==> src/rtl/disp_scan_hold.sv <==
// Debug display back end: captures CPU-domain bus snapshots, holds each
// for a minimum time and scan-multiplexes it onto a 4-digit 7-seg display.
module disp_scan_hold #(
    parameter int C_SCAN     = 10,
    parameter int HOLD_TICKS = 250,
    parameter int BLANK_CYC  = 8
) (
    input  logic        clk_1m,
    input  logic        rst_n,
    input  logic        cap_tgl_i,
    input  logic [15:0] number_i,
    input  logic [3:0]  dot_i,
    input  logic        freeze_i,
    output logic [3:0]  disp_sel,
    output logic [7:0]  disp_seg,
    output logic        busy_o,
    output logic [7:0]  drop_cnt_o
);

    localparam logic [9:0]        HOLD_V  = 10'(HOLD_TICKS);
    localparam logic [C_SCAN-1:0] BLANK_V = C_SCAN'(BLANK_CYC);

    logic              s1, s2, s3;
    logic [15:0]       shadow, pend;
    logic [3:0]        shadow_dot, pend_dot;
    logic              pend_v;
    logic [9:0]        hold;
    logic [7:0]        drop;
    logic [C_SCAN-1:0] presc, presc_nxt;
    logic [1:0]        k, k_nxt;
    logic              tick, evt, idle, commit_now, commit_pend;
    logic [3:0]        nib;
    logic [6:0]        hex;

    assign evt         = s2 ^ s3;
    assign idle        = (hold == 10'd0);
    assign commit_now  = evt && idle && !freeze_i;
    assign commit_pend = !evt && idle && !freeze_i && pend_v;
    assign tick        = &presc;
    assign presc_nxt   = presc + 1'b1;
    assign k_nxt       = tick ? k + 2'd1 : k;
    assign busy_o      = !idle;
    assign drop_cnt_o  = drop;

    always_ff @(posedge clk_1m or negedge rst_n) begin
        if (!rst_n) begin
            s1 <= 1'b0;
            s2 <= 1'b0;
            s3 <= 1'b0;
        end else begin
            s1 <= cap_tgl_i;
            s2 <= s1;
            s3 <= s2;
        end
    end

    always_ff @(posedge clk_1m or negedge rst_n) begin
        if (!rst_n) begin
            shadow     <= '0;
            shadow_dot <= '0;
            pend       <= '0;
            pend_dot   <= '0;
            pend_v     <= 1'b0;
            hold       <= '0;
            drop       <= '0;
        end else begin
            if (commit_now) begin
                shadow     <= number_i;
                shadow_dot <= dot_i;
                pend_v     <= 1'b0;
            end else if (evt) begin
                pend     <= number_i;
                pend_dot <= dot_i;
                pend_v   <= 1'b1;
            end else if (commit_pend) begin
                shadow     <= pend;
                shadow_dot <= pend_dot;
                pend_v     <= 1'b0;
            end
            // An event always displaces a waiting snapshot, whichever path it takes
            if (evt && pend_v && drop != 8'hFF)
                drop <= drop + 8'd1;
            if (commit_now || commit_pend)
                hold <= HOLD_V;
            else if (tick && !idle)
                hold <= hold - 10'd1;
        end
    end

    assign nib = shadow[{k_nxt, 2'b00} +: 4];

    always_comb begin
        hex = 7'h7F;
        case (nib)
            4'h0: hex = 7'h40;
            4'h1: hex = 7'h79;
            4'h2: hex = 7'h24;
            4'h3: hex = 7'h30;
            4'h4: hex = 7'h19;
            4'h5: hex = 7'h12;
            4'h6: hex = 7'h02;
            4'h7: hex = 7'h78;
            4'h8: hex = 7'h00;
            4'h9: hex = 7'h10;
            4'hA: hex = 7'h08;
            4'hB: hex = 7'h03;
            4'hC: hex = 7'h46;
            4'hD: hex = 7'h21;
            4'hE: hex = 7'h06;
            4'hF: hex = 7'h0E;
            default: hex = 7'h7F;
        endcase
    end

    // Outputs follow next-state scan values so blanking aligns with prescaler 0
    always_ff @(posedge clk_1m or negedge rst_n) begin
        if (!rst_n) begin
            presc    <= '0;
            k        <= '0;
            disp_sel <= 4'b1111;
            disp_seg <= 8'hFF;
        end else begin
            presc <= presc_nxt;
            k     <= k_nxt;
            if (presc_nxt < BLANK_V) begin
                disp_sel <= 4'b1111;
                disp_seg <= 8'hFF;
            end else begin
                disp_sel <= ~(4'b0001 << k_nxt);
                disp_seg <= {~shadow_dot[k_nxt], hex};
            end
        end
    end

endmodule

==> config.mk <==
export PLATFORM = ihp-sg13g2
export DESIGN_NAME = disp_scan_hold
export DESIGN_NICKNAME = d
export VERILOG_FILES = /design/src/rtl/disp_scan_hold.sv
export SDC_FILE = /design/constraint.sdc
export NUM_CORES = 1
export LEC_CHECK = 0
export BUFFER_PORTS_ARGS = -buffer_cell sg13g2_buf_4
export CAP_MARGIN = 30
export CORE_AREA = 20 20 206 191
export CTS_BUF_LIST = sg13g2_buf_16
export CTS_CLUSTER_SIZE = 5
export DETAILED_ROUTE_END_ITERATION = 16
export DIE_AREA = 0 0 226 211
export PLACE_DENSITY = 0.52
export SLEW_MARGIN = 20
export SYNTH_ARGS = -nofsm -noshare
export SYNTH_HDL_FRONTEND = slang
export SYNTH_SLANG_ARGS = --single-unit
==> constraint.sdc <==
create_clock -name clk_1m -period 2.5 [get_ports clk_1m]
set_clock_uncertainty 0.1 [all_clocks]
set_input_delay 0.125 -clock clk_1m [delete_from_list [all_inputs] [get_ports clk_1m]]
set_output_delay 0.125 -clock clk_1m [all_outputs]
set_load 0.005 [all_outputs]
==> summary.txt, run 1 <==
Synth
  – Post-Syn Area: 0.00767 mm²
  – Synth Warn #: 1
  – Synth Area per Inst: 18.6 µm²
  – Yosys cell types: 35
  – Most used DFF post-synth: dfrbpq_1
  – Post-Syn Nets: 437
  – #FFs+latches synth: 86
  – Register area share after synthesis: 55.0%
  – Gate Count Post-Synth: 413

Global route
  – Total track usage: 3.99%
  – Pin count of the biggest net entering global routing: 17
  – Initial antenna violation count: 0
  – Vias in the first global route: 3524
  – Wire length of the first global-routing pass: 22100 µm
  – Grt ovf: 0

Drt
  – Drt total wl: 14000 µm
  – DR vias: 3243
  – WL Metal4: 103 µm
  – Metal2 Wirelength: 7070 µm
  – Final ANT Viol Nets: 0
  – Top sig layer: Metal4
  – Routed len/inst: 26.9 µm
  – DRC Markers: 0
  – Wire length on Metal3: 6780 µm
  – Drt first pass iters: 4
  – 1st-iter DRT viols: 109
  – Via density: 6.26

STA
  – RSZ-0062 raised after global routing: no
  – Final setup viols: 0
  – Period utilization: 80.9%
  – Hold_ws: 13.7 ps
  – Final TNS setup: 0 ps
  – Setup ws final: 479 ps
  – Relative slew slack: 85.5%
  – Fin. max-slew vios: 0
  – Max-fanout violation count: 1
  – Final hold vios: 0
  – Fmax: 495 MHz
  – Minimum clock period: 2020 ps
  – Tightest Pin Transition: 364 ps

Floorplanning
  – Die width: 226 µm
  – Full die area: 0.0477 mm²
  – Effective utilization at floorplan: 24.8%
  – # IOs: 45
  – Chip Height: 211 µm
  – Core area: 0.0309 mm²
  – FP Rows: 44
  – Tap Count: 0

Worst setup path
  – Crit end category: register
  – CP Class: reg -> reg
  – Max incr delay on CP: 300 ps
  – Crit path DAT: 2020 ps
  – Worst reg-to-reg path cell count: 9
  – CP Max Fanout: 8
  – Top delay family on crit path: simple AND/OR/NAND/NOR gates
  – Critical Path Start Type: register
  – CP required: 2490 ps
  – Crit. path cell count: 9
  – Crit path buffers/inverters: 2
  – Critical path, cell by cell: nand4_1 -> or3_2 -> buf_1 -> buf_1 -> a22oi_1 -> a21o_1 -> nand2_1 -> nor4_1 -> nor4_2
  – R2r setup slk: 480 ps
  – Crit. Startpoint: presc[5]
  – Worst R2R Start: presc[5]
  – CP endpoint: disp_seg[6]
  – Most used cell, CP: buf_1
  – Reg2Reg Capture Point: disp_seg[6]
  – Worst path slowest cell: or3_2

Clock network
  – Num CTS Buffers: 17
  – Root Buffer: buf_16
  – Post-CTS sizing: 0
  – # hold bufs at CTS: 14
  – Clock tree buffer depth: 2
  – CTS tree: done
  – Later-pin clock latency in the skew report: 220 ps
  – Setup bufs post-CTS: 0
  – Sink Count: 86
  – Worst-path clk slew: 20 ps
  – Htree depth: 4

Layout
  – Area added between synthesis and finish: 22.9%
  – N_diodes: 0
  – Fin util: 30.5%
  – Final nets: 534
  – Final instance area: 0.00942 mm²
  – Share of cells above drive strength 1: 14.7%

Status
  – Failing checks: max-fanout violations
  – Status: complete, but fails checks

Min path
  – Hold_sp: number_i[1]
  – Hold WC Path Type: in -> reg

Place
  – Post-DP Area: 0.00835 mm²
  – Placer Congestion: 0.491
  – Dpl hpwl: 11000 µm
  – # port buffers: 44
  – Dpl ws: 497 ps

Run
  – Max cap viols: 0

Power and ir drop
  – PD cells: 391 mW/mm²
  – Maximum VDD drop: 0.0141 V
  – Lkg Pwr: 1410 nW
logic make-up (layout without fill, tap and decap cells):
| group | after synthesis | count (layout) | share of synthesized area, % |
|---|---|---|---|
| AND/OR/NAND/NOR | 150 | 150 | 18.3 |
| flip-flops | 86 | 86 | 55.0 |
| multiplexers | 24 | 24 | 5.94 |
| AO/OA/AOI/OAI | 79 | 79 | 11.0 |
| XOR/XNOR | 23 | 23 | 4.35 |
| buffers and inverters | 51 | 156 | 5.42 |
synthesized netlist by cell type, drive strengths merged (5+ instances only):
cell type  instances  area share [%]
o21ai             31             3.7
buf               23             3.4
nand4              8             1.1
inv               28             2.0
dfrbpq            86              55
nand3             13             1.5
a221oi             9             1.7
nor3              29             3.7
and3               5            0.83
nor2              23             2.2
xor2              10             1.9
and2               7            0.83
mux2              23             5.4
nor4              10             1.8
a22oi             28             4.0
nor2b              6            0.71
a21oi              5            0.66
nand2b             5            0.66
a21o               6            0.99
xnor2             13             2.5
nand2             37             3.7
layer usage:
metal,vias to the layer above,global-route usage (%)
Metal1,1731,-
Metal2,1480,8.96
Metal3,32,7.18
Metal4,0,0
Metal5,-,0
cell usage in the layout, fill, tap and decap left out, drive strengths merged, types with 7 or more instances in the layout:
master       Yosys  final
a22oi           28     28
buf             23    103
nor2            23     23
dlygate4sd3      0     15
nor3            29     29
nand3           13     13
nand2           37     37
mux2            23     23
nand4            8      8
o21ai           31     31
nor4            10     10
a221oi           9      9
inv             28     38
xnor2           13     13
and2             7      7
xor2            10     10
dfrbpq          86     86
report_power, final:
part | total, mW | internal [mW] | switching, mW
Combinational | 0.244 | 0.149 | 0.0954
Sequential | 2.00 | 1.95 | 0.0525
Clock | 1.43 | 0.992 | 0.441
Total | 3.68 | 3.09 | 0.589
worst min-delay path by stage:
stage / end / cells past startpoint
after floorplan: s1 / 0
after global placement: s2 / 0
after detailed placement: s2 / 0
after CTS: pend[10] / 2
after global routing: pend_dot[2] / 2
final: pend[1] / 2
registers in the layout (all words and copies together), names as in the netlist, 4 cells and up:
name        flops
drop_cnt_o      8
disp_sel        4
hold           10
pend           16
disp_seg        8
shadow         16
presc          10
pend_dot        4
shadow_dot      4
through the flow:
stage	instances	power [mW]
after floorplan	413	2.11
after global placement	476	2.25
after detailed placement	476	2.26
after CTS	517	3.71
after global routing	518	3.79
final	518	3.68
cell type report:
cell class	count	area (µm²)
clock inverter	10	54.4
clock buffer	17	771
fill	2012	21500
timing repair buffer	101	1190
multi-input combinational	276	3040
inverter	28	154
sequential	86	4210
(Power assumes the default switching activity.)
==> run 2: changes to the inputs <==
==> constraint.sdc (replaced) <==
create_clock -name clk_1m -period 2.05 [get_ports clk_1m]
set_clock_uncertainty 0.1 [all_clocks]
set_input_delay 0.1025 -clock clk_1m [delete_from_list [all_inputs] [get_ports clk_1m]]
set_output_delay 0.1025 -clock clk_1m [all_outputs]
set_load 0.005 [all_outputs]
==> run 2 against run 1 <==
The run still ends with max-fanout violations unresolved. Sequential share of layout area fell by 0.89 points. Die area is the same. Non-clock buffer count grew 14. Routed wire length is 0.48% higher. Maximum frequency up 9.3%. Core utilization rose by 0.62 points. Clock power up 22%. Clock-buffer cell count did not move. Via count up 4.0%.
==> summary.txt, run 2 (same netlist as run 1, synthesis figures left out) <==
Clock network
  – Htree depth: 4 (unchanged)
  – CTS tree: done
  – Root Buffer: buf_16
  – Worst-path clk slew: 20 ps (about the same)
  – Later-pin clock latency in the skew report: 220 ps (about the same)
  – Clock tree buffer depth: 2 (unchanged)
  – Post-CTS sizing: 0 (unchanged)
  – Num CTS Buffers: 17 (unchanged)
  – Sink Count: 86 (unchanged)

Floorplanning
  – Chip Height: 211 µm (unchanged)
  – Tap Count: 0 (unchanged)
  – FP Rows: 44 (unchanged)
  – # IOs: 45 (unchanged)
  – Core area: 0.0309 mm² (unchanged)
  – Die width: 226 µm (unchanged)
  – Effective utilization at floorplan: 24.8% (unchanged)
  – Full die area: 0.0477 mm² (unchanged)

Drt
  – Wire length on Metal3: 6840 µm (+0.99%)
  – DR vias: 3374 (+4.0%)
  – 1st-iter DRT viols: 150 (+38%)
  – Drt first pass iters: 4 (unchanged)
  – Routed len/inst: 26.3 µm (-2.2%)
  – Metal2 Wirelength: 6960 µm (-1.6%)
  – Via density: 6.34 (+1.3%)
  – DRC Markers: 0 (unchanged)
  – WL Metal4: 190 µm (+84%)
  – Drt total wl: 14000 µm (+0.48%)
  – Final ANT Viol Nets: 0 (unchanged)

Global route
  – Vias in the first global route: 3658 (+3.8%)
  – Grt ovf: 0 (unchanged)
  – Initial antenna violation count: 0 (unchanged)
  – Wire length of the first global-routing pass: 22600 µm (+2.2%)
  – Total track usage: 4.06% (+0.063 points)
  – Pin count of the biggest net entering global routing: 17 (unchanged)

Place
  – # port buffers: 44 (unchanged)
  – Placed cells: 481 (+1.1%)
  – Placer Congestion: 0.491 (about the same)
  – Dpl hpwl: 10800 µm (-1.9%)

STA
  – Final hold vios: 0 (unchanged)
  – Tightest Pin Transition: 355 ps (-8.26 ps)
  – Max-fanout violation count: 1 (unchanged)
  – Relative slew slack: 85.8% (+0.33 points)
  – Final setup viols: 0 (unchanged)
  – Final TNS setup: 0 ps (unchanged)
  – Fin. max-slew vios: 0 (unchanged)
  – RSZ-0062 raised after global routing: no
  – Period utilization: 90.2% (+9.4 points)
  – Fmax: 541 MHz (+9.3%)
  – Minimum clock period: 1850 ps (-172 ps)

Worst setup path
  – CP Max Fanout: 8 (unchanged)
  – CP Class: reg -> reg
  – Critical Path Start Type: register
  – Crit path DAT: 1820 ps (-200 ps)
  – CP required: 2020 ps (-470 ps)
  – R2r setup slk: 200 ps (-280 ps)
  – Crit end category: register
  – Worst reg-to-reg path cell count: 10 (+1)
  – Worst R2R Start: presc[3]
  – Reg2Reg Capture Point: disp_seg[4]
  – Crit. Startpoint: presc[3]

Power and ir drop
  – Sw Ratio: 16.1% (+0.13 points)
  – Switch Pwr: 0.726 mW (+23%)
  – Seq pwr share: 54.3% (about the same)
  – Internal power: 3.78 mW (+22%)
  – Lkg Pwr: 1390 nW (-1.1%)
  – Clock share of power: 38.9% (about the same)
  – PD cells: 469 mW/mm² (+20%)
  – Maximum VDD drop: 0.00576 V (-59%)
  – Comb power frac: 6.9% (+0.3 points)

Layout
  – Commonest non-fill, non-tap cells in the layout: dfrbpq_1 (86), buf_4 (47), buf_1 (43)
  – Regs by FF count: pend (16), shadow (16)
  – Most common cell after layout, fill and taps aside: dfrbpq_1
  – Share of cells above drive strength 1: 15.2% (+0.55 points)
  – N_diodes: 0 (unchanged)
  – Layout Cells excl Fill: 532 (+2.7%)
  – Final nets: 548 (+2.6%)
  – Area added between synthesis and finish: 25.4%

Min path
  – Hold depth: 0 (-2)
  – Hold_sp: s1
  – Hold WC Path Type: reg -> reg
  – Worst Hold Path EP: s2

Status
  – Status: complete, but fails checks
  – Failing checks: max-fanout violations

Run
  – Max cap viols: 0 (unchanged)
run 2: cell count changes in the layout (fill, tap and decap cells not counted):
cell	change
dlygate4sd3_1	+7
buf_4	+3
buf_1	+2
buf_2	+2
run 2: repair_timing:
action,in CTS,in global routing
setup buffers,0,2
hold endpoints to repair,25,0
hold buffers,22,0
setup endpoints to repair,0,4
run 2: metal layers:
metal	track usage, %	part of all wire (%)	vias up
Metal2	9.26	50	1566
Metal4	0	1.4	4
Metal1	-	-	1757
Metal5	0	0.17	-
Metal3	7.17	49	47
run 2: area by class of cell:
type	instances	area, µm²
sequential	86	4210
clock buffer	17	771
multi-input combinational	276	3040
clock inverter	10	54.4
timing repair buffer	115	1380
fill	2043	21300
inverter	28	154
run 2: how the worst max path moves through the flow:
stage,cells after the start,to,slack (ps)
4_1_cts,9,disp_seg[4],120
5_1_grt,10,disp_seg[4],50
3_5_place_dp,9,disp_seg[4],130
3_3_place_gp,8,disp_seg[6],220
2_1_floorplan,8,disp_seg[6],360
6_report,10,disp_seg[4],200
run 2: worst max-delay path: stages, from the launching register on:
cell and delay [ps]:
dfrbpq_1 220, nand4_1 150, buf_4 120, nor3_2 190, buf_1 210, nand4_1 150, and4_1 150, nand2_2 80
buf_1 130, o21ai_1 90, a221oi_1 120
run 2: through the flow:
step | hold WS, ps | power [mW] | util, % | setup WS (ps) | cell area [µm²]
6_report | 91.6 | 4.51 | 31.1 | 200 | 9610
5_1_grt | 98.5 | 4.64 | 31.1 | 50.1 | 9610
4_1_cts | 92.9 | 4.55 | 31.0 | 124 | 9580
2_1_floorplan | 34.7 | 2.58 | - | 360 | 7670
3_5_place_dp | 85.9 | 2.75 | 27.2 | 131 | 8400
3_3_place_gp | 85.2 | 2.74 | 27.2 | 219 | 8400
run 2: power groups by stage:
stage,clock network (mW),registers (mW),logic [mW]
2_1_floorplan,0,2.45,0.127
3_3_place_gp,0,2.46,0.285
3_5_place_dp,0,2.46,0.288
4_1_cts,1.79,2.45,0.317
5_1_grt,1.85,2.46,0.338
6_report,1.75,2.45,0.310
==> run 3: changes to the inputs <==
--- a/config.mk
+++ b/config.mk
@@ -5,13 +5,14 @@
 export SDC_FILE = /design/constraint.sdc
 export NUM_CORES = 1
 export LEC_CHECK = 0
+export ABC_AREA = 1
 export BUFFER_PORTS_ARGS = -buffer_cell sg13g2_buf_4
 export CAP_MARGIN = 30
-export CORE_AREA = 20 20 206 191
+export CORE_AREA = 20 20 200 185
 export CTS_BUF_LIST = sg13g2_buf_16
 export CTS_CLUSTER_SIZE = 5
 export DETAILED_ROUTE_END_ITERATION = 16
-export DIE_AREA = 0 0 226 211
+export DIE_AREA = 0 0 220 205
 export PLACE_DENSITY = 0.52
 export SLEW_MARGIN = 20
 export SYNTH_ARGS = -nofsm -noshare
==> run 3 against run 2 <==
Core utilization increased by 2.6 points. Design area decreased by 0.13%. Combinational power decreased by 10%. Total power is 1.1% lower. Routed wire length fell by 7.4%. Critical endpoint is now disp_seg[1]. Largest power group unchanged. Worst hold slack got worse by 74 ps. The flow still finishes with violations (max-fanout violations). Sequential share of layout area up 0.096 points. Synthesized area decreased by 7.0%.
==> summary.txt, run 3 <==
Clock network
  – Htree depth: 4 (unchanged)
  – Sink Count: 86 (unchanged)
  – CTS tree: done
  – Num CTS Buffers: 17 (unchanged)
  – Clock tree buffer depth: 2 (unchanged)
  – Later-pin clock latency in the skew report: 220 ps (about the same)
  – Worst-path clk slew: 20 ps (about the same)
  – Root Buffer: buf_16

Floorplanning
  – FP Rows: 42 (-4.5%)
  – Tap Count: 0 (unchanged)
  – Full die area: 0.0451 mm² (-5.4%)
  – # IOs: 45 (unchanged)
  – Chip Height: 205 µm (-2.8%)
  – Effective utilization at floorplan: 25.0% (+0.21 points)
  – Core area: 0.0285 mm² (-7.8%)
  – Die width: 220 µm (-2.7%)

Worst setup path
  – Crit end category: register
  – CP Max Fanout: 5 (-3)
  – Worst R2R Start: presc[0]
  – CP required: 2040 ps (+20 ps)
  – CP Class: reg -> reg
  – R2r setup slk: 60 ps (-140 ps)
  – Reg2Reg Capture Point: disp_seg[1]
  – Crit path DAT: 1980 ps (+160 ps)
  – Worst reg-to-reg path cell count: 16 (+6)
  – Critical Path Start Type: register

STA
  – Minimum clock period: 1990 ps (+138 ps)
  – Tightest Pin Transition: 228 ps (-127 ps)
  – Max-fanout violation count: 1 (unchanged)
  – Period utilization: 96.9% (+6.7 points)
  – Setup ws final: 62.9 ps (-138 ps)
  – RSZ-0062 raised after global routing: yes
  – Final hold vios: 0 (unchanged)
  – Fmax: 503 MHz (-6.9%)
  – Relative slew slack: 90.9% (+5.1 points)
  – Fin. max-slew vios: 0 (unchanged)
  – Final setup viols: 0 (unchanged)

Layout
  – Area added between synthesis and finish: 34.6%
  – Most common cell after layout, fill and taps aside: dfrbpq_1
  – N_diodes: 0 (unchanged)
  – Final nets: 605 (+10%)
  – Share of cells above drive strength 1: 19.7% (+4.5 points)
  – Commonest non-fill, non-tap cells in the layout: dfrbpq_1 (84), inv_1 (76), buf_1 (65)
  – Layout Cells excl Fill: 589 (+11%)
  – Regs by FF count: pend (16), shadow (16)

Drt
  – Final ANT Viol Nets: 0 (unchanged)
  – Drt total wl: 13000 µm (-7.4%)
  – Routed len/inst: 22.0 µm (-16%)
  – 1st-iter DRT viols: 91 (-39%)
  – DRC Markers: 0 (unchanged)
  – DR vias: 3253 (-3.6%)
  – Via density: 5.52 (-13%)
  – Drt first pass iters: 4 (unchanged)

Synth
  – Synth Area per Inst: 16.6 µm² (-11%)
  – Register area share after synthesis: 59.1% (+4.1 points)
  – Most common cell in the netlist: dfrbpq_1
  – Synth Warn #: 1 (unchanged)
  – Post-Syn Nets: 455 (+4.1%)
  – Gate Count Post-Synth: 431 (+4.4%)
  – #FFs+latches synth: 86 (unchanged)
  – Most used DFF post-synth: dfrbpq_1
  – Synth top area share: 59.1% (+4.1 points)
  – Top cells by count, synth: dfrbpq_1 (86), inv_1 (66), o21ai_1 (55)
  – Post-Syn Area: 0.00713 mm² (-7.0%)
  – Area contributors post-synth: dfrbpq_1 (59%), o21ai_1 (7.0%), nand2_1 (5.5%)
  – Yosys cell types: 27 (-23%)
  – Most area-hungry cell type in the Yosys netlist: dfrbpq_1

Run
  – Max cap viols: 0 (unchanged)

Status
  – Status: complete, but fails checks
  – Failing checks: max-fanout violations

Place
  – Dpl hpwl: 9780 µm (-9.4%)
  – Placed cells: 509 (+5.8%)
  – Placer Congestion: 0.498 (+1.4%)
  – # port buffers: 44 (unchanged)
  – Dpl ws: -47.8 ps (-179 ps)

Min path
  – Hold WC Path Type: in -> async

Global route
  – Pin count of the biggest net entering global routing: 17 (unchanged)
  – Vias in the first global route: 3520 (-3.8%)
  – Total track usage: 3.99% (-0.070 points)
  – Grt ovf: 0 (unchanged)
  – Initial antenna violation count: 0 (unchanged)
  – Wire length of the first global-routing pass: 20800 µm (-8.1%)

Power and ir drop
  – PD cells: 464 mW/mm² (-1.0%)
  – Maximum VDD drop: 0.00758 V (+32%)
  – Lkg Pwr: 1250 nW (-10%)
[run 3: kinds of logic (layout without fill, tap and decap cells)]
kind of cell	after synthesis	after routing	synth area share [%]
xor+xnor	15	15	3.05
compound gates	103	103	13.9
simple gates	146	146	17.4
flops	86	86	59.1
buf+inv	81	239	6.59
[run 3: layout make-up]
| type | instances | area (µm²) |
|---|---|---|
| multi-input combinational | 264 | 2540 |
| clock buffer | 17 | 771 |
| timing repair buffer | 145 | 1650 |
| inverter | 67 | 367 |
| clock inverter | 10 | 54.4 |
| fill | 1854 | 18900 |
| sequential | 86 | 4220 |
[run 3: repair_timing]
action | in CTS | in global routing
pin swaps | 2 | 15
endpoints found under the setup margin | 5 | 23
resized for setup | 1 | 28
hold endpoints to repair | 21 | 0
hold buffers | 21 | 0
setup buffers | 14 | 21
[run 3: how the worst max path moves through the flow]
stage	startpoint	to	slack, ps
2_1_floorplan	presc[0]	hold[7]	110
3_3_place_gp	presc[0]	disp_seg[1]	70
6_report	presc[0]	disp_seg[1]	60
3_5_place_dp	presc[0]	disp_seg[0]	-50
4_1_cts	presc[0]	disp_seg[5]	6
5_1_grt	presc[0]	disp_seg[5]	-100
[run 3: per-layer routing]
metal | up-vias | global-route usage, % | wire length (µm)
Metal1 | 1773 | - | -
Metal2 | 1440 | 8.86 | 6410
Metal3 | 40 | 7.23 | 6390
Metal4 | 0 | 0 | 177
Metal5 | - | 0 | 0
[run 3: per-stage QoR]
step	utilization [%]	hold slack, ps	instance area [µm²]	setup TNS (ps)	power [mW]
2_1_floorplan	-	34.7	7130	0	2.54
3_3_place_gp	28.3	85.1	8060	0	2.70
3_5_place_dp	28.3	86.2	8060	-170	2.71
4_1_cts	32.8	10.7	9350	0	4.50
5_1_grt	33.7	14.9	9600	-472	4.60
6_report	33.7	17.7	9600	0	4.46
[run 3: power breakdown]
part	switching (mW)	internal (mW)	total (mW)
Sequential	0.0548	2.38	2.44
Clock	0.529	1.21	1.74
Combinational	0.121	0.157	0.278
Total	0.705	3.75	4.46
[run 3: worst max-delay path, stage by stage (launching register included)]
cell	delay, ps
dfrbpq_2	180
nand2_2	70
nor3_2	120
nand4_1	170
nor3_2	160
nand3_1	170
buf_2	120
nand2_2	50
nand2_2	80
nor2_2	110
nand2_1	60
nand3_1	50
buf_4	100
buf_2	90
inv_1	40
o21ai_1	130
nor2_1	60
